===== src/rtl/mul_16_seq.sv =====
// mul_16_seq: multi-cycle shift-and-add 16x16 multiplier (low 16 bits) sharing one add_16.
module add_16 (
  input  logic [15:0] a,
  input  logic [15:0] b,
  output logic [15:0] sum
);
  assign sum = a + b;
endmodule

module mul_16_seq #(
  parameter bit EARLY_EXIT = 1'b0
) (
  input  logic        clk,
  input  logic        rst_n,
  input  logic        start,
  input  logic [15:0] a,
  input  logic [15:0] b,
  output logic        busy,
  output logic        done,
  output logic [15:0] product
);
  typedef enum logic [1:0] {IDLE, RUN, DONE} state_t;
  state_t      state_q, state_d;
  logic [15:0] acc_q, acc_d, mcand_q, mcand_d, mplier_q, mplier_d, product_q, product_d, sum;
  logic [4:0]  count_q, count_d;
  logic        last;
  add_16 u_add (.a(acc_q), .b(mcand_q), .sum(sum));
  // Early exit looks at the multiplier as it will be after this step's shift.
  assign last = (count_q == 5'd15) || (EARLY_EXIT && mplier_q[15:1] == 15'd0);
  always_comb begin
    state_d   = state_q;
    acc_d     = acc_q;
    mcand_d   = mcand_q;
    mplier_d  = mplier_q;
    count_d   = count_q;
    product_d = product_q;
    case (state_q)
      IDLE: if (start) begin
        state_d  = RUN;
        acc_d    = 16'd0;
        mcand_d  = a;
        mplier_d = b;
        count_d  = 5'd0;
      end
      RUN: begin
        acc_d    = mplier_q[0] ? sum : acc_q;
        mcand_d  = mcand_q << 1;
        mplier_d = mplier_q >> 1;
        count_d  = count_q + 5'd1;
        if (last) begin
          state_d   = DONE;
          product_d = acc_d;
        end
      end
      DONE:    state_d = IDLE;
      default: state_d = IDLE;
    endcase
  end
  always_ff @(posedge clk or negedge rst_n) begin
    if (!rst_n) begin
      state_q   <= IDLE;
      acc_q     <= 16'd0;
      mcand_q   <= 16'd0;
      mplier_q  <= 16'd0;
      count_q   <= 5'd0;
      product_q <= 16'd0;
    end else begin
      state_q   <= state_d;
      acc_q     <= acc_d;
      mcand_q   <= mcand_d;
      mplier_q  <= mplier_d;
      count_q   <= count_d;
      product_q <= product_d;
    end
  end
  assign busy    = state_q != IDLE;
  assign done    = state_q == DONE;
  assign product = product_q;
endmodule


===== config.mk =====
export PLATFORM = ihp-sg13g2
export DESIGN_NAME = mul_16_seq
export DESIGN_NICKNAME = d
export VERILOG_FILES = /design/src/rtl/mul_16_seq.sv
export SDC_FILE = /design/constraint.sdc
export NUM_CORES = 1
export LEC_CHECK = 0
export BUFFER_PORTS_ARGS = -buffer_cell sg13g2_buf_1
export CAP_MARGIN = 10
export CELL_PAD_IN_SITES_DETAIL_PLACEMENT = 1
export CELL_PAD_IN_SITES_GLOBAL_PLACEMENT = 1
export CORE_AREA = 17 17 185 121
export CTS_CLUSTER_DIAMETER = 30
export DETAILED_ROUTE_END_ITERATION = 12
export DIE_AREA = 0 0 202 138
export GPL_TIMING_DRIVEN = 1
export PLACE_DENSITY_LB_ADDON = 0.1
export SYNTH_ARGS = -nofsm -noshare
export SYNTH_HDL_FRONTEND = slang
export SYNTH_SLANG_ARGS = --single-unit

===== constraint.sdc =====
create_clock -name clk -period 1.9 [get_ports clk]
set_clock_uncertainty 0.05 [all_clocks]
set_input_delay 0.095 -clock clk [delete_from_list [all_inputs] [get_ports clk]]
set_output_delay 0.095 -clock clk [all_outputs]
set_load 0.05 [all_outputs]

===== ihp-sg13g2_excerpts/config.mk =====
# Some lines of ihp-sg13g2/config.mk
# The design's config.mk overrides what is set with ?=.
export DONT_USE_CELLS += \
sg13g2_lgcp_1 \
sg13g2_sighold \
sg13g2_slgcp_1 \
sg13g2_dfrbp_2
export CORE_MARGIN ?= 17.5
export PLACE_DENSITY ?= 0.65
export MIN_ROUTING_LAYER    ?= Metal2
export MAX_ROUTING_LAYER    ?= Metal5

===== ihp-sg13g2_excerpts/tech.lef =====
# Some lines of ihp-sg13g2/lef/sg13g2_tech.lef
LAYER Metal2
  TYPE ROUTING ;
  DIRECTION VERTICAL ;
  PITCH 0.48 ;
  WIDTH 0.20 ;
END Metal2
LAYER Metal3
  TYPE ROUTING ;
  DIRECTION HORIZONTAL ;
  PITCH 0.42 ;
  WIDTH 0.20 ;
END Metal3
LAYER Metal4
  TYPE ROUTING ;
  DIRECTION VERTICAL ;
  PITCH 0.48 ;
  WIDTH 0.20 ;
END Metal4
LAYER Metal5
  TYPE ROUTING ;
  DIRECTION HORIZONTAL ;
  PITCH 0.42 ;
  WIDTH 0.20 ;
END Metal5
# Some lines of ihp-sg13g2/lef/sg13g2_stdcell.lef
SITE CoreSite
  CLASS CORE ;
  SIZE 0.48 BY 3.78 ;
END CoreSite

===== ihp-sg13g2_excerpts/setRC.tcl =====
# Some lines of ihp-sg13g2/setRC.tcl
# kohm/um and pF/um, for estimates until the routed wires are extracted.
set_layer_rc -layer Metal2 -resistance 2.53519E-03 -capacitance 1.69121E-04
set_layer_rc -layer Metal3 -resistance 1.54329E-03 -capacitance 1.82832E-04
set_layer_rc -layer Metal4 -resistance 6.31424E-04 -capacitance 1.66454E-04
set_layer_rc -layer Metal5 -resistance 6.84051E-04 -capacitance 8.57431E-05
set_wire_rc -signal -resistance 2.07259E-03 -capacitance 1.73072E-04
set_wire_rc -clock -resistance 2.48603E-03 -capacitance 1.44812E-04

===== ihp-sg13g2_excerpts/cells.lib =====
/* An excerpt, not the whole library; the values are those that the flow read. Cells: for some kinds
   of gate, the type with the most instances after synthesis (run 1). Some cells of the worst setup
   path after layout (run 1) are included. Delay tables are given for some arcs of that path.
   Everything else is left out. */
/* ihp-sg13g2/lib/sg13g2_stdcell_typ_1p20V_25C.lib */
library (sg13g2_stdcell_typ_1p20V_25C) {
  delay_model : table_lookup;
  capacitive_load_unit (1,pf);
  leakage_power_unit : "1pW";
  time_unit : "1ns";
  voltage_unit : "1V";
  input_threshold_pct_fall : 50;
  input_threshold_pct_rise : 50;
  nom_temperature : 25;
  nom_voltage : 1.2;
  output_threshold_pct_fall : 50;
  output_threshold_pct_rise : 50;
  slew_lower_threshold_pct_fall : 20;
  slew_lower_threshold_pct_rise : 20;
  slew_upper_threshold_pct_fall : 80;
  slew_upper_threshold_pct_rise : 80;
  operating_conditions (sg13g2_stdcell_typ_1p20V_25C) {
    process : 1;
    temperature : 25;
    voltage : 1.2;
  }
  lu_table_template (TIMING_DELAY_7x7ds1) {
    variable_1 : input_net_transition;
    variable_2 : total_output_net_capacitance;
  }
  cell (sg13g2_a21oi_2) {
    area : 14.5152;
    pin (Y) {
      direction : "output";
      function : "!((A1*A2)+B1)";
      timing () {
        related_pin : "A1";
        timing_sense : negative_unate;
        timing_type : combinational;
        cell_rise (TIMING_DELAY_7x7ds1) {
          index_1 ("0.0186, 0.0966, 0.174, 0.3294, 0.6408, 1.263, 2.5074");
          index_2 ("0.001, 0.0468, 0.078, 0.1296, 0.216, 0.36, 0.6");
          values ( \
            "0.0426892, 0.17852, 0.269002, 0.418546, 0.668609, 1.08553, 1.78121", \
            "0.0672979, 0.210893, 0.301835, 0.45173, 0.702437, 1.11971, 1.81559", \
            "0.0802396, 0.238021, 0.330107, 0.480263, 0.7311, 1.14825, 1.84389", \
            "0.0951889, 0.285704, 0.384, 0.537452, 0.789222, 1.20678, 1.90207", \
            "0.110399, 0.361723, 0.476112, 0.64425, 0.905577, 1.32634, 2.02224", \
            "0.124845, 0.46811, 0.612654, 0.813549, 1.10723, 1.55231, 2.25791", \
            "0.1438, 0.608124, 0.804323, 1.06648, 1.4228, 1.93615, 2.69882" \
          );
        }
      }
    }
    pin (A1) {
      direction : "input";
      capacitance : 0.00581304;
      rise_capacitance : 0.00575811;
      fall_capacitance : 0.00586796;
    }
    pin (A2) {
      direction : "input";
      capacitance : 0.00608028;
      rise_capacitance : 0.00617136;
      fall_capacitance : 0.0059892;
    }
    pin (B1) {
      direction : "input";
      capacitance : 0.00564011;
      rise_capacitance : 0.00578165;
      fall_capacitance : 0.00549856;
    }
  }
  cell (sg13g2_dfrbpq_1) {
    area : 48.9888;
    cell_leakage_power : 510.516;
    pin (Q) {
      direction : "output";
      function : "IQ";
    }
    pin (CLK) {
      direction : "input";
      capacitance : 0.00276968;
      rise_capacitance : 0.00296935;
      fall_capacitance : 0.00253673;
    }
    pin (D) {
      direction : "input";
      capacitance : 0.00141962;
      rise_capacitance : 0.00140953;
      fall_capacitance : 0.00142972;
    }
    pin (RESET_B) {
      direction : "input";
      capacitance : 0.00508666;
      rise_capacitance : 0.00509659;
      fall_capacitance : 0.00507838;
    }
    ff (IQ,IQN) {
      clear : "RESET_B'";
      clocked_on : "CLK";
      next_state : "D";
    }
  }
  cell (sg13g2_dfrbpq_2) {
    area : 50.8032;
    pin (Q) {
      direction : "output";
      function : "IQ";
      timing () {
        related_pin : "CLK";
        timing_sense : non_unate;
        timing_type : rising_edge;
        cell_fall (TIMING_DELAY_7x7ds1) {
          index_1 ("0.0186, 0.0966, 0.174, 0.3294, 0.6408, 1.263, 2.5074");
          index_2 ("0.001, 0.0468, 0.078, 0.1296, 0.216, 0.36, 0.6");
          values ( \
            "0.166796, 0.229169, 0.264228, 0.321604, 0.417295, 0.576601, 0.841756", \
            "0.204373, 0.266674, 0.301771, 0.359087, 0.454836, 0.614001, 0.879566", \
            "0.229688, 0.291984, 0.327085, 0.384473, 0.480137, 0.639458, 0.904642", \
            "0.266348, 0.328652, 0.363775, 0.42114, 0.516847, 0.676008, 0.941281", \
            "0.317347, 0.379652, 0.414753, 0.472102, 0.567793, 0.727, 0.992259", \
            "0.386113, 0.448498, 0.483598, 0.540978, 0.636648, 0.795895, 1.06114", \
            "0.47277, 0.535037, 0.570129, 0.627507, 0.723248, 0.882508, 1.14765" \
          );
        }
      }
    }
    pin (CLK) {
      direction : "input";
      capacitance : 0.00277906;
      rise_capacitance : 0.00297907;
      fall_capacitance : 0.00254571;
    }
    pin (D) {
      direction : "input";
      capacitance : 0.00142328;
      rise_capacitance : 0.00141333;
      fall_capacitance : 0.00143324;
    }
    pin (RESET_B) {
      direction : "input";
      capacitance : 0.00513072;
      rise_capacitance : 0.00514108;
      fall_capacitance : 0.00512209;
    }
    ff (IQ,IQN) {
      clear : "RESET_B'";
      clocked_on : "CLK";
      next_state : "D";
    }
  }
  cell (sg13g2_nand2_1) {
    area : 7.2576;
    cell_leakage_power : 81.2456;
    pin (Y) {
      direction : "output";
      function : "!(A*B)";
    }
    pin (A) {
      direction : "input";
      capacitance : 0.00288593;
      rise_capacitance : 0.00292764;
      fall_capacitance : 0.00284422;
    }
    pin (B) {
      direction : "input";
      capacitance : 0.00297812;
      rise_capacitance : 0.00309603;
      fall_capacitance : 0.0028602;
    }
  }
  cell (sg13g2_o21ai_1) {
    area : 9.072;
    cell_leakage_power : 126.64;
    pin (Y) {
      direction : "output";
      function : "!((A1+A2)*B1)";
      timing () {
        related_pin : "A2";
        timing_sense : negative_unate;
        timing_type : combinational;
        cell_fall (TIMING_DELAY_7x7ds1) {
          index_1 ("0.0186, 0.0966, 0.174, 0.3294, 0.6408, 1.263, 2.5074");
          index_2 ("0.001, 0.0234, 0.039, 0.0648, 0.108, 0.18, 0.3");
          values ( \
            "0.0393224, 0.133673, 0.19786, 0.304057, 0.481726, 0.777599, 1.27088", \
            "0.0625656, 0.168741, 0.233757, 0.340186, 0.518086, 0.81456, 1.30742", \
            "0.0752713, 0.197652, 0.26575, 0.373535, 0.551716, 0.848064, 1.34173", \
            "0.0903018, 0.244209, 0.320506, 0.435625, 0.617644, 0.914489, 1.40805", \
            "0.105905, 0.314431, 0.408094, 0.540585, 0.739224, 1.04678, 1.54334", \
            "0.119384, 0.412472, 0.536391, 0.703169, 0.938571, 1.28172, 1.80436", \
            "0.127418, 0.532428, 0.707497, 0.935265, 1.23622, 1.65535, 2.25106" \
          );
        }
      }
    }
    pin (A1) {
      direction : "input";
      capacitance : 0.00337155;
      rise_capacitance : 0.00346418;
      fall_capacitance : 0.00327892;
    }
    pin (A2) {
      direction : "input";
      capacitance : 0.0033406;
      rise_capacitance : 0.00352754;
      fall_capacitance : 0.00315366;
    }
    pin (B1) {
      direction : "input";
      capacitance : 0.00320963;
      rise_capacitance : 0.00329962;
      fall_capacitance : 0.00311964;
    }
  }
}

; Word level (Yosys, flattened, before mapping)
; Cells that the tools add are included.
[classes]
add_sub_neg = 2
n_eq_ne = 5
n_mux = 12
n_reduce_logical = 6
[op_table]
columns = cell, n
row1 = $pmux 16 s2, 3
row2 = $mux 16, 4
row3 = $add 16x16->16, 1
row4 = $pmux 5 s2, 1
row5 = $reduce_and 2->1, 3
row6 = $add 5x1->5 const B, 1
row7 = $eq 5x4->1 const B, 1
row8 = $mux 5, 1
row9 = $mux 2, 2
row10 = $ne 2x2->1 const B, 2
row11 = $pmux 2 s2, 1
row12 = $reduce_bool 2->1, 2
row13 = $eq 2x1->1 const B, 1
row14 = $eq 2x2->1 const B, 1
row15 = $logic_not 2->1, 1
[totals]
regBits = 71
inputBits = 35
output_inout_bits = 18
elab_cells = 31

; Logic depth before layout (Yosys ltp)
; Gate-level depths: netlist (run 1).
[logic_depth]
word_depth = 3
mapped_depth = 12
mapped_depth_nobuf = 10

; Modules after synthesis
; From an unflattened synthesis (run 1), not the netlist that was laid out.
[hier_totals]
cells_unflattened = 383
hier_area_um2 = 7629.4
[by_module_without_submodules]
columns = mod, n_inst, cells_per_inst, area_per_inst_um2, seq_area_each_um2
row1 = mul_16_seq, 1, 254, 6276.0, 3478.2
row2 = add_16, 1, 129, 1353.4, 0.0

; Worst setup path before layout (run 1)
; No wires, ideal clock.
[synth_timing]
path_type = register -> register
from = register mcand_q[0]
to = register product_q[15], in the netlist product[15]
setup_time_ns = 0.126
arrival_ns = 1.514
required_time_ns = 1.724
setup_slack_ns = 0.210
path_stages_with_launch = 12
n_path_buf = 1
synth_period_minus_slack_ns = 1.690
cell_sequence = dfrbpq_1 buf_8 a22oi_1 or4_2 and4_2 o21ai_1 a221oi_1 nand3_1 a21oi_2 mux2_2 a22oi_1 o21ai_1
[synth_between]
elab_chain_len = 2
[synth_lines]
columns = item, line
row1 = start: declaration, 24  ; logic [15:0] acc_q, acc_d, mcand_q, mcand_d, mplier_q, mplier_d, product_q, product_d, sum;
row2 = start signal: assignment, 70  ; mcand_q <= mcand_d;
row3 = $add 16x16->16, 7  ; assign sum = a + b;
row4 = $mux 16, 46  ; acc_d = mplier_q[0] ? sum : acc_q;
row5 = end signal: assignment, 73  ; product_q <= product_d;
row6 = end: declaration, 24
; Every way passes these cells.
; A chain may end at the register's enable or synchronous reset.

; Worst setup path in the final report (run 1)
[layout_timing]
from = register acc_q[1]
to = register product_q[15], in the netlist product[15]
[layout_between]
elab_chain_len = 2
[layout_lines]
columns = item, line
row1 = start: declaration, 24
row2 = start signal: assignment, 62  ; acc_q <= 16'd0;
row3 = start signal: assignment, 69  ; acc_q <= acc_d;
row4 = $add 16x16->16, 7
row5 = $mux 16, 46
; Every way passes these cells.

; Cells and area after synthesis (run 1), for the excerpt's cell types
[synth_cells_by_type]
columns = lib_cell, n, area_um2
row1 = nand2_1, 78, 566.1
row2 = dfrbpq_1, 71, 3478.2
row3 = o21ai_1, 69, 626.0
row4 = a21oi_2, 1, 14.5
row5 = types not in the excerpt (29), 306, 3111.2
row6 = all cells, 525, 7796.0

; Cell delays on the worst setup path of the routed design (run 1)
; With extracted wires. A load is pins plus wire; the timer also models wire resistance, so a delay can differ from the table's value at that load.
[layout_path_start]
path_type = register -> register
launch_clock_arrival_ns = 0.2952
[layout_arcs]
columns = lib_cell, arc, edge_in_out, input_wire_delay_ns, input_transition_ns, fanout, load_pF, arc_delay_ns
row1 = dfrbpq_2, CLK->Q, rise->fall, 0.0000, 0.0281, 5, 0.0246, 0.2034
row2 = a22oi_1, A1->Y, fall->rise, 0.0001, 0.0501, 3, 0.0112, 0.1265
row3 = or4_2, C->X, rise->rise, 0.0001, 0.1302, 2, 0.0069, 0.1383
row4 = and4_2, D->X, rise->rise, 0.0001, 0.0332, 3, 0.0174, 0.2086
row5 = o21ai_1, A2->Y, rise->fall, 0.0002, 0.0685, 1, 0.0052, 0.0735
row6 = a221oi_1, A2->Y, fall->rise, 0.0000, 0.0639, 3, 0.0135, 0.2477
row7 = nand3_1, A->Y, rise->fall, 0.0001, 0.2269, 1, 0.0070, 0.1410
row8 = a21oi_2, A1->Y, fall->rise, 0.0001, 0.1098, 5, 0.0313, 0.1657
row9 = mux2_2, S->X, rise->fall, 0.0006, 0.1548, 1, 0.0050, 0.2162
row10 = a22oi_1, B1->Y, fall->rise, 0.0000, 0.0395, 1, 0.0046, 0.0864
row11 = o21ai_1, A2->Y, rise->fall, 0.0000, 0.0794, 1, 0.0023, 0.0634
[layout_path_end]
arrival_ns = 1.9674
required_time_ns = 2.0262
setup_slack_ns = 0.0588

==> run metrics, run 1 <==
status=finished, violations left; violations in the final reports=max-fanout violations; Routed wire per std cell=25.28 µm; CTS buffer count=17; top cells by area, synth=dfrbpq_1 (45%), o21ai_1 (8.0%), nand2_1 (7.3%); cell taking the most area after synthesis=dfrbpq_1; Crit. path cell count=10; Pleak=around 480 nW; core region area=17,100 µm²; H-tree Lvls=4; Cell Area, Placed=8092 µm²; # setup viols final=0; Final Max Slew Viols=0; global route overflow=0; post-layout min period=1.841 ns; Critical Path RT=2.03 ns; routability congestion estimate=0.4897; Worst path max stage delay=approximately 0.25 ns; post-synthesis cell type count=33; Die Area=27,880 µm²; Seq cells post-synth=71; RSZ-0062 raised after global routing=yes; number of global-route vias before repair=between 4k and 5k; area fraction of the dominant cell type after synthesis=0.4462; Worst Path Arrival=1.97 ns; Setup crit start kind=register; Via density=6.102; WL final=between 15,000 and 20,000 µm; Synth Net Count=560; number of max-cap violations=0; R2R Path End=product[15]; fin nets=685; Hold/Removal Path Class=in2reg; First DRT Iteration DRCs=214; RR Startpoint=acc_q[1]; Clock Pin Slew Worst Setup and Hold Paths=0.03 ns; R2R Setup Slk=between 0.05 and 0.06 ns; Synth-to-Final Area Change=22.04%; CP Launch Point=acc_q[1]; Row Count=27; cells on worst reg2reg path=10; TritonRoute pass-1 iters=4; initial core utilization=0.4560; finished layout cell area=about 9500 µm²; share of cells above drive strength 1=0.06697; CP endpoint=product[15]; most common flop cell mapped by yosys=dfrbpq_1; Placed Cells=588; cell count after synthesis=525; DIE HEIGHT=between 100 and 150 µm; Ant. Diodes=0; number of I/O port buffers=52; Max Used Layer=Metal5; post-synthesis cell area=around 7800 µm²; # Taps=0; CP cell instances=a22oi_1 > or4_2 > and4_2 > o21ai_1 > a221oi_1 > nand3_1 > a21oi_2 > mux2_2 > a22oi_1 > o21ai_1; Fin. Hold Viols=0; fmax=between 0.5 and 0.6 GHz; routed wire length on Metal4=226 µm; Clock Sinks=71; wl on Metal2=8538 µm; count leader, synth=nand2_1; first-pass GRT wire length=26,470 µm; Bufs on Longest Clock Path=2; Crit path max-delay family=compound AO/OA/AOI/OAI gates; Pwr Density=roughly 780 nW/µm²; via count=4,009; worst rel slew slack=0.9039; drt drc=0; total power=0.007391 W; Synthesis Warnings=1; fin cells=657; CTS root buffer=buf_8; Slew @ Worst Pin=0.2409 ns; CP Capture Type=register; Post-Syn Area per Cell=14.85 µm²; Post-DRT Antenna Nets=0; Final Cycle Share=0.9691; hpwl dp=12,480 µm; max-fanout violation count=1; VDD IR-drop max=0.007845 V; GRT Total Usage=0.08108; Final Util=0.5565; slowest stage cell, crit path=a221oi_1; sequential share of the synthesized area=0.4462; Die Wd=202 µm; CTS tree=built; worst hold slack=between 0.04 and 0.05 ns; largest net degree at the start of global routing=17; CP bufs+invs=0; CP Class=reg2reg; Worst-Skew Late Latency=0.30 ns; io pins=53; fillers=1,136; initial antenna violation count=0; Metal3 WL=just under 8000 µm; crit-path max FO=5; synth cell count leaders=nand2_1 (78), dfrbpq_1 (71), o21ai_1 (69), a21oi_1 (47), and2_1 (41)
[flip-flops by register name (all words and copies together), names as in the netlist]
register,flops
acc_q,16
count_q,5
mcand_q,16
mplier_q,16
product,16
state_q,2
[how the worst min path moves through the flow]
| stage | from | to | slack (ns) | cells after the start |
|---|---|---|---|---|
| floorplan | rst_n | acc_q[0] | 0.14 | 0 |
| global placement | product[8] | product[8] | 0.22 | 2 |
| detailed placement | product[7] | product[7] | 0.22 | 2 |
| CTS | b[0] | mplier_q[0] | 0.05 | 4 |
| global route | b[0] | mplier_q[0] | 0.05 | 4 |
| finish | b[0] | mplier_q[0] | 0.05 | 4 |
[per-layer routing]
| layer | up-vias | track usage |
|---|---|---|
| Metal2 | 1864 | 0.1930 |
| Metal4 | 2 | 0 |
| Metal3 | 57 | 0.1378 |
| Metal5 | - | 0 |
| Metal1 | 2086 | - |
[metrics by stage]
stage / worst slack (ns) / setup TNS, ns
after detailed placement: 0.05109 / 0
after global placement: 0.1001 / 0
after global routing: -0.04386 / -0.1225
after CTS: 0.04545 / 0
after floorplan: 0.2096 / 0
final: 0.05880 / 0
[worst reg2reg max path, stage by stage, from the launching register on]
cell	delay [ns]
dfrbpq_2	0.20
a22oi_1	0.13
or4_2	0.14
and4_2	0.21
o21ai_1	0.07
a221oi_1	0.25
nand3_1	0.14
a21oi_2	0.17
mux2_2	0.22
a22oi_1	0.09
o21ai_1	0.06
[layout make-up]
type                       count  area [µm²]  share of cell area
clock buffer                  17       749.3             0.07876
multi-input combinational    389        3709              0.3898
inverter                      15       83.46            0.008772
clock inverter                 9       48.99            0.005149
timing repair buffer         156        1422              0.1495
sequential                    71        3502              0.3680
[power breakdown]
group | switching, W | internal (W)
registers | 0.000365 | 0.00286
logic | 0.00140 | 0.000959
clock network | 0.000541 | 0.00127
total | 0.00230 | 0.00509
[cells by family (layout without fill, tap and decap cells)]
group	count (synthesis)	in the layout	share of synthesized area
and+or+nand+nor	208	208	0.2265
AOI/OAI and AO/OA	150	150	0.1880
DFF	71	71	0.4462
buffers and inverters	65	197	0.07913
xor gates and xnor gates	26	26	0.04841
muxes	5	5	0.01187
[layout by cell type (no fill, tap or decap), types with 4 or more instances in the layout]
cell / netlist / routed
a22oi_1: 13 / 13
nor3_1: 15 / 15
nand3b_1: 7 / 7
a21oi_1: 47 / 47
nand3_1: 11 / 11
nand2b_1: 4 / 4
dfrbpq_2: 0 / 13
mux2_1: 4 / 4
nand2_1: 78 / 78
xnor2_1: 15 / 15
dlygate4sd3_1: 0 / 31
nand4_1: 6 / 6
o21ai_1: 69 / 69
dfrbpq_1: 71 / 58
buf_1: 35 / 120
or2_1: 5 / 5
xor2_1: 11 / 11
nor2_1: 29 / 28
buf_16: 0 / 16
a21o_1: 18 / 18
and2_1: 41 / 39
buf_2: 2 / 5
nor4_1: 4 / 4
inv_1: 14 / 23
[timing repair]
| item | CTS | global route |
|---|---|---|
| hold buffers | 31 | 0 |
| hold endpoints to repair | 31 | 0 |
| setup buffers | 0 | 12 |
| resized for setup | 0 | 16 |
| endpoints found under the setup margin | 0 | 10 |
Power figures use the tool's default switching activity.
==> run 2, diff against run 1 <==
Settings changed: CORE_AREA 17 17 185 121 to 17 17 194 127, DIE_AREA 0 0 202 138 to 0 0 211 144.
Clock period 1.9 ns to 1.52 ns, I/O delays scaled along.
==> run 2 against run 1 <==
  * The run ends with max-fanout violations, negative setup slack unresolved
  * Sequential power increased by 21%
  * Die area increased by 9.0%
  * Fmax increased by 6.6%
  * Global-route usage about the same
  * Critical path depth increased by 1
  * Via count increased by 4.8%
  * Core utilization decreased by 1.8 points
  * Cell count increased by 9.0%
  * Setup slack got worse by 0.27 ns
  * Combinational power increased by 44%
  * Register-to-register slack got worse by 0.27 ns
  * Critical endpoint is now acc_q[14]
  * Highest routed layer is now Metal4
==> run metrics, run 2 (same netlist as run 1, synthesis figures left out) <==
status=finished, violations left; violations in the final reports=max-fanout violations, negative setup slack; Row Count=28; fin nets=744; most frequent cell on the critical path=o21ai_1; largest net degree at the start of global routing=17; routability congestion estimate=0.4852; Clock Sinks=71; Final Max Slew Viols=0; First DRT Iteration DRCs=217; Worst-Skew Late Latency=roughly 0.30 ns; fin cells=716; Ant. Diodes=0; Multi-input gate area=3788 µm²; Register Area=between 3000 and 4000 µm²; Post-DRT Antenna Nets=0; CTS tree=built; most frequent cells in the layout=buf_1 (168), nand2_1 (72), o21ai_1 (69); Die Area=a little over 30,000 µm²; GRT Total Usage=0.08152; commonest non-fill, non-tap cell in the layout=buf_1; first-pass GRT wire length=28,970 µm; final worst slack=-0.2072 ns; fillers=1,299; worst hold slack=0.05178 ns; Hold/Removal Path Class=in2reg; TritonRoute pass-1 iters=4; Hold Crit Start=b[0]; global route overflow=0; Worst path max stage delay=between 0.2 and 0.3 ns; Pwr Density=around 950 nW/µm²; cells on worst reg2reg path=11; io pins=53; hold path cells=4; Slew @ Worst Pin=0.2547 ns; H-tree Lvls=4; Synth-to-Final Area Change=29.02%; Bufs on Longest Clock Path=2; hpwl dp=13,470 µm; R2R Path End=acc_q[14]; R2R Setup Slk=-0.21 ns; CP Class=reg2reg; number of I/O port buffers=52; fmax=just under 0.6 GHz; initial antenna violation count=0; number of max-cap violations=0; VDD IR-drop max=roughly 0.029 V; drt drc=0; core region area=18,700 µm²; Critical Path RT=1.64 ns; CP Capture Type=register; Worst Hold End=mplier_q[0]; Final Cycle Share=1.136; Via density=just under 6; Metal3 WL=8426 µm; Max Used Layer=Metal4; Placed Cells=648; number of global-route vias before repair=4,591; via count=4,202; worst rel slew slack=0.8984; # Taps=0; RSZ-0062 raised after global routing=yes; post-layout min period=1.727 ns; slowest stage cell, crit path=and4_2; Setup crit start kind=register; CTS root buffer=buf_8; wl on Metal2=~9300 µm; Clock Pin Slew Worst Setup and Hold Paths=~0.030 ns; routed wire length on Metal4=around 270 µm; share of cells above drive strength 1=0.08799; Routed wire per std cell=between 20 and 30 µm; Pleak=534.6 nW; initial core utilization=0.4170; Setup TNS=-2.430 ns; WL final=between 15,000 and 20,000 µm; RR Startpoint=acc_q[2]; Worst Path Arrival=1.85 ns; CP cell instances=and2_1 > o21ai_1 > and4_2 > o21ai_1 > a221oi_1 > nand3_1 > a21oi_2 > buf_8 > xnor2_1 > a21oi_1 > nand2b_1; max-fanout violation count=1; crit-path max FO=4; Fin. Hold Viols=0; # setup viols final=18; CTS buffer count=17; DIE HEIGHT=144 µm; Die Wd=211 µm
==> run 2: changes by cell type in the layout (fill, tap and decap cells not counted), sizes merged <==
cell / before / now
buf: 142 / 201
==> run 2: power breakdown <==
group          internal (W)  switching (W)
Sequential          0.00356       0.000357
Clock               0.00159       0.000694
Combinational       0.00142        0.00197
Total               0.00657        0.00302
==> run 2: cell type report <==
type | instances | share of cell area
multi-input cells | 389 | 0.3766
flip-flops and latches | 71 | 0.3469
repair buffers | 215 | 0.1889
clock buffers | 17 | 0.07450
inverters | 15 | 0.008297
clock inverters | 9 | 0.004870
==> run 2: through the flow <==
stage | util | area [µm²] | power, W | setup slack (ns)
3_3_place_gp | 0.4578 | 8559 | 0.006970 | -0.1458
5_1_grt | 0.5380 | 10060 | 0.01018 | -0.3320
6_report | 0.5380 | 10060 | 0.009590 | -0.2072
4_1_cts | 0.5346 | 9996 | 0.009554 | -0.1967
2_1_floorplan | - | 7816 | 0.006246 | -0.1407
3_5_place_dp | 0.4578 | 8559 | 0.007102 | -0.2258
==> run 2: worst max path at each step <==
stage / startpoint / endpoint / slack [ns] / cells after the start
2_1_floorplan: mcand_q[0] / product[15] / -0.14 / 11
3_3_place_gp: acc_q[1] / acc_q[14] / -0.15 / 11
3_5_place_dp: mcand_q[5] / acc_q[11] / -0.23 / 11
4_1_cts: mcand_q[2] / acc_q[14] / -0.20 / 11
5_1_grt: acc_q[2] / acc_q[14] / -0.33 / 11
6_report: acc_q[2] / acc_q[14] / -0.21 / 11
==> run 2: routing by layer <==
| metal | global-route usage | vias up |
|---|---|---|
| Metal5 | 0 | - |
| Metal4 | 0.001731 | 0 |
| Metal2 | 0.1935 | 1956 |
| Metal1 | - | 2204 |
| Metal3 | 0.1369 | 42 |
==> run 2: repair_timing <==
action | in CTS | in global routing
setup buffers | 13 | 6
endpoints found under the hold margin | 31 | 0
setup endpoints to repair | 16 | 28
hold buffers | 31 | 0
resized for setup | 10 | 16
pin swaps | 18 | 13
==> run 2: critical path: cells and delay by family (launching register included) <==
family | cells | cell delay, ns
compound gates | 5 | 0.63
xor+xnor | 1 | 0.09
buf+inv | 1 | 0.10
flops | 1 | 0.19
simple gates | 4 | 0.56
==> run 3, diff against run 2 <==
Settings changed: CORE_AREA 17 17 194 127 to 17 17 192 126, CTS_BUF_LIST from default to sg13g2_buf_8, DIE_AREA 0 0 211 144 to 0 0 209 143.
==> run 3 against run 2 <==
  * The flow still finishes with violations (max-fanout violations, negative setup slack)
  * Via count down 0.90%
  * Combinational power about the same
  * Non-clock buffer count down 17
  * Register-to-register slack worse by 0.03 ns
  * Clock power down 40%
  * Final area down 6.4%
  * Hold slack worse by 0.034 ns
  * Critical path type unchanged
  * Critical endpoint unchanged
==> run metrics, run 3 (same netlist as run 1, synthesis figures left out) <==
drt drc=0; CTS tree=built; Ant. Diodes=0; Row Count=28; largest net degree at the start of global routing=17; global route overflow=0; CP cell instances=and2_2 > buf_1 > nand2_1 > and4_2 > o21ai_1 > a221oi_1 > buf_2 > nand3_1 > a21oi_2 > buf_2 > xnor2_1 > a21oi_1 > nand2b_1; via count=4,164; initial core utilization=0.4216; CP Capture Type=register; Fin. Hold Viols=0; number of global-route vias before repair=~4.5k; number of I/O port buffers=52; RSZ-0062 raised after global routing=yes; io pins=53; Clock Sinks=71; fmax=0.5681 GHz; # Taps=0; share of cells above drive strength 1=0.1030; DIE HEIGHT=143 µm; Bufs on Longest Clock Path=2; worst hold slack=approximately 0.018 ns; Hold/Removal Path Class=in2reg; Final Cycle Share=1.158; most frequent cells in the layout=buf_1 (166), nand2_1 (71), o21ai_1 (69); Setup crit start kind=register; final worst slack=-0.2402 ns; Die Area=between 20,000 and 30,000 µm²; Pleak=547.9 nW; CTS buffer count=17; VDD IR-drop max=0.01890 V; most frequent cell on the critical path=buf_2; First DRT Iteration DRCs=233; slowest stage cell, crit path=and4_2; Cell Area, Placed=between 8000 and 9000 µm²; CP Class=reg2reg; total power=0.008703 W; status=finished, violations left; Worst-Skew Late Latency=0.23 ns; CTS root buffer=buf_8; Worst Path Arrival=about 1.8 ns; R2R Setup Slk=-0.24 ns; worst rel slew slack=0.9098; commonest non-fill, non-tap cell in the layout=buf_1; Pwr Density=a little over 900 nW/µm²; initial antenna violation count=0; fin nets=727; routability congestion estimate=between 0.4 and 0.5; # setup viols final=17; Routed wire per std cell=25.31 µm; Setup TNS=-2.615 ns; first-pass GRT wire length=28,480 µm; WL final=about 18,000 µm; finished layout cell area=9419 µm²; hpwl dp=about 14,000 µm; Final Max Slew Viols=0; TritonRoute pass-1 iters=4; Post-DRT Antenna Nets=0; Critical Path RT=~1.6 ns; H-tree Lvls=4; max-fanout violation count=1; Clock Pin Slew Worst Setup and Hold Paths=0.03 ns; core region area=between 15,000 and 20,000 µm²; Via density=5.957; crit-path max FO=4; number of max-cap violations=0; Die Wd=209 µm; violations in the final reports=max-fanout violations, negative setup slack; Slew @ Worst Pin=0.2263 ns; Synth-to-Final Area Change=20.81%; Worst path max stage delay=around 0.21 ns; post-layout min period=1.760 ns; GRT Total Usage=0.08231
-- run 3: area by class of cell --
| class | count | area [µm²] |
|---|---|---|
| clock inverter | 9 | 48.99 |
| multi-input combinational | 389 | 3781 |
| timing repair buffer | 198 | 1611 |
| clock buffer | 17 | 401.0 |
| sequential | 71 | 3493 |
| fill | 1327 | 9074 |
| inverter | 15 | 83.46 |
-- run 3: through the flow --
step	cells	utilization	setup slack, ns
2_1_floorplan	525	-	-0.1407
3_3_place_gp	647	0.4644	-0.1754
3_5_place_dp	647	0.4644	-0.2567
4_1_cts	694	0.5046	-0.1843
5_1_grt	699	0.5093	-0.3662
6_report	699	0.5093	-0.2402
-- run 3: timing repair --
item / 4_1_cts / 5_1_grt
setup buffers: 11 / 9
endpoints found under the hold margin: 11 / 0
cloned: 0 / 0
endpoints found under the setup margin: 18 / 23
pin swaps: 19 / 25
gates resized for setup: 12 / 20
hold buffers: 11 / 0
-- run 3: power breakdown --
group / switching (W) / total (W) / internal, W
sequential: 0.000370 / 0.00393 / 0.00356
clock: 0.000551 / 0.00138 / 0.000831
combinational: 0.00199 / 0.00339 / 0.00140
-- run 3: metal layers --
layer,global-route usage,part of all wire,up-vias,routed length [µm]
Metal1,-,-,2173,-
Metal2,0.1982,0.50,1939,8911
Metal3,0.1389,0.48,52,8529
Metal4,0.0003114,0.014,0,251
Metal5,0,0,-,0
-- run 3: final timing paths --
kind                              from           end  cells past startpoint
setup / recovery            mcand_q[2]     acc_q[14]                     13
hold / removal                   b[15]  mplier_q[15]                      3
setup reg to reg            mcand_q[2]     acc_q[14]                     13
hold reg to reg            product[10]   product[10]                      2
max in group asynchronous        rst_n      acc_q[2]                      3
min in group asynchronous        rst_n   mplier_q[6]                      1
-- run 3: worst max-delay path: cells and delay by family, from the launching register on --
kind	cells	cell delay (ns)
XOR/XNOR	1	0.11
AND/OR/NAND/NOR	5	0.52
flip-flops	1	0.19
AO/OA/AOI/OAI	4	0.46
buffers and inverters	3	0.31
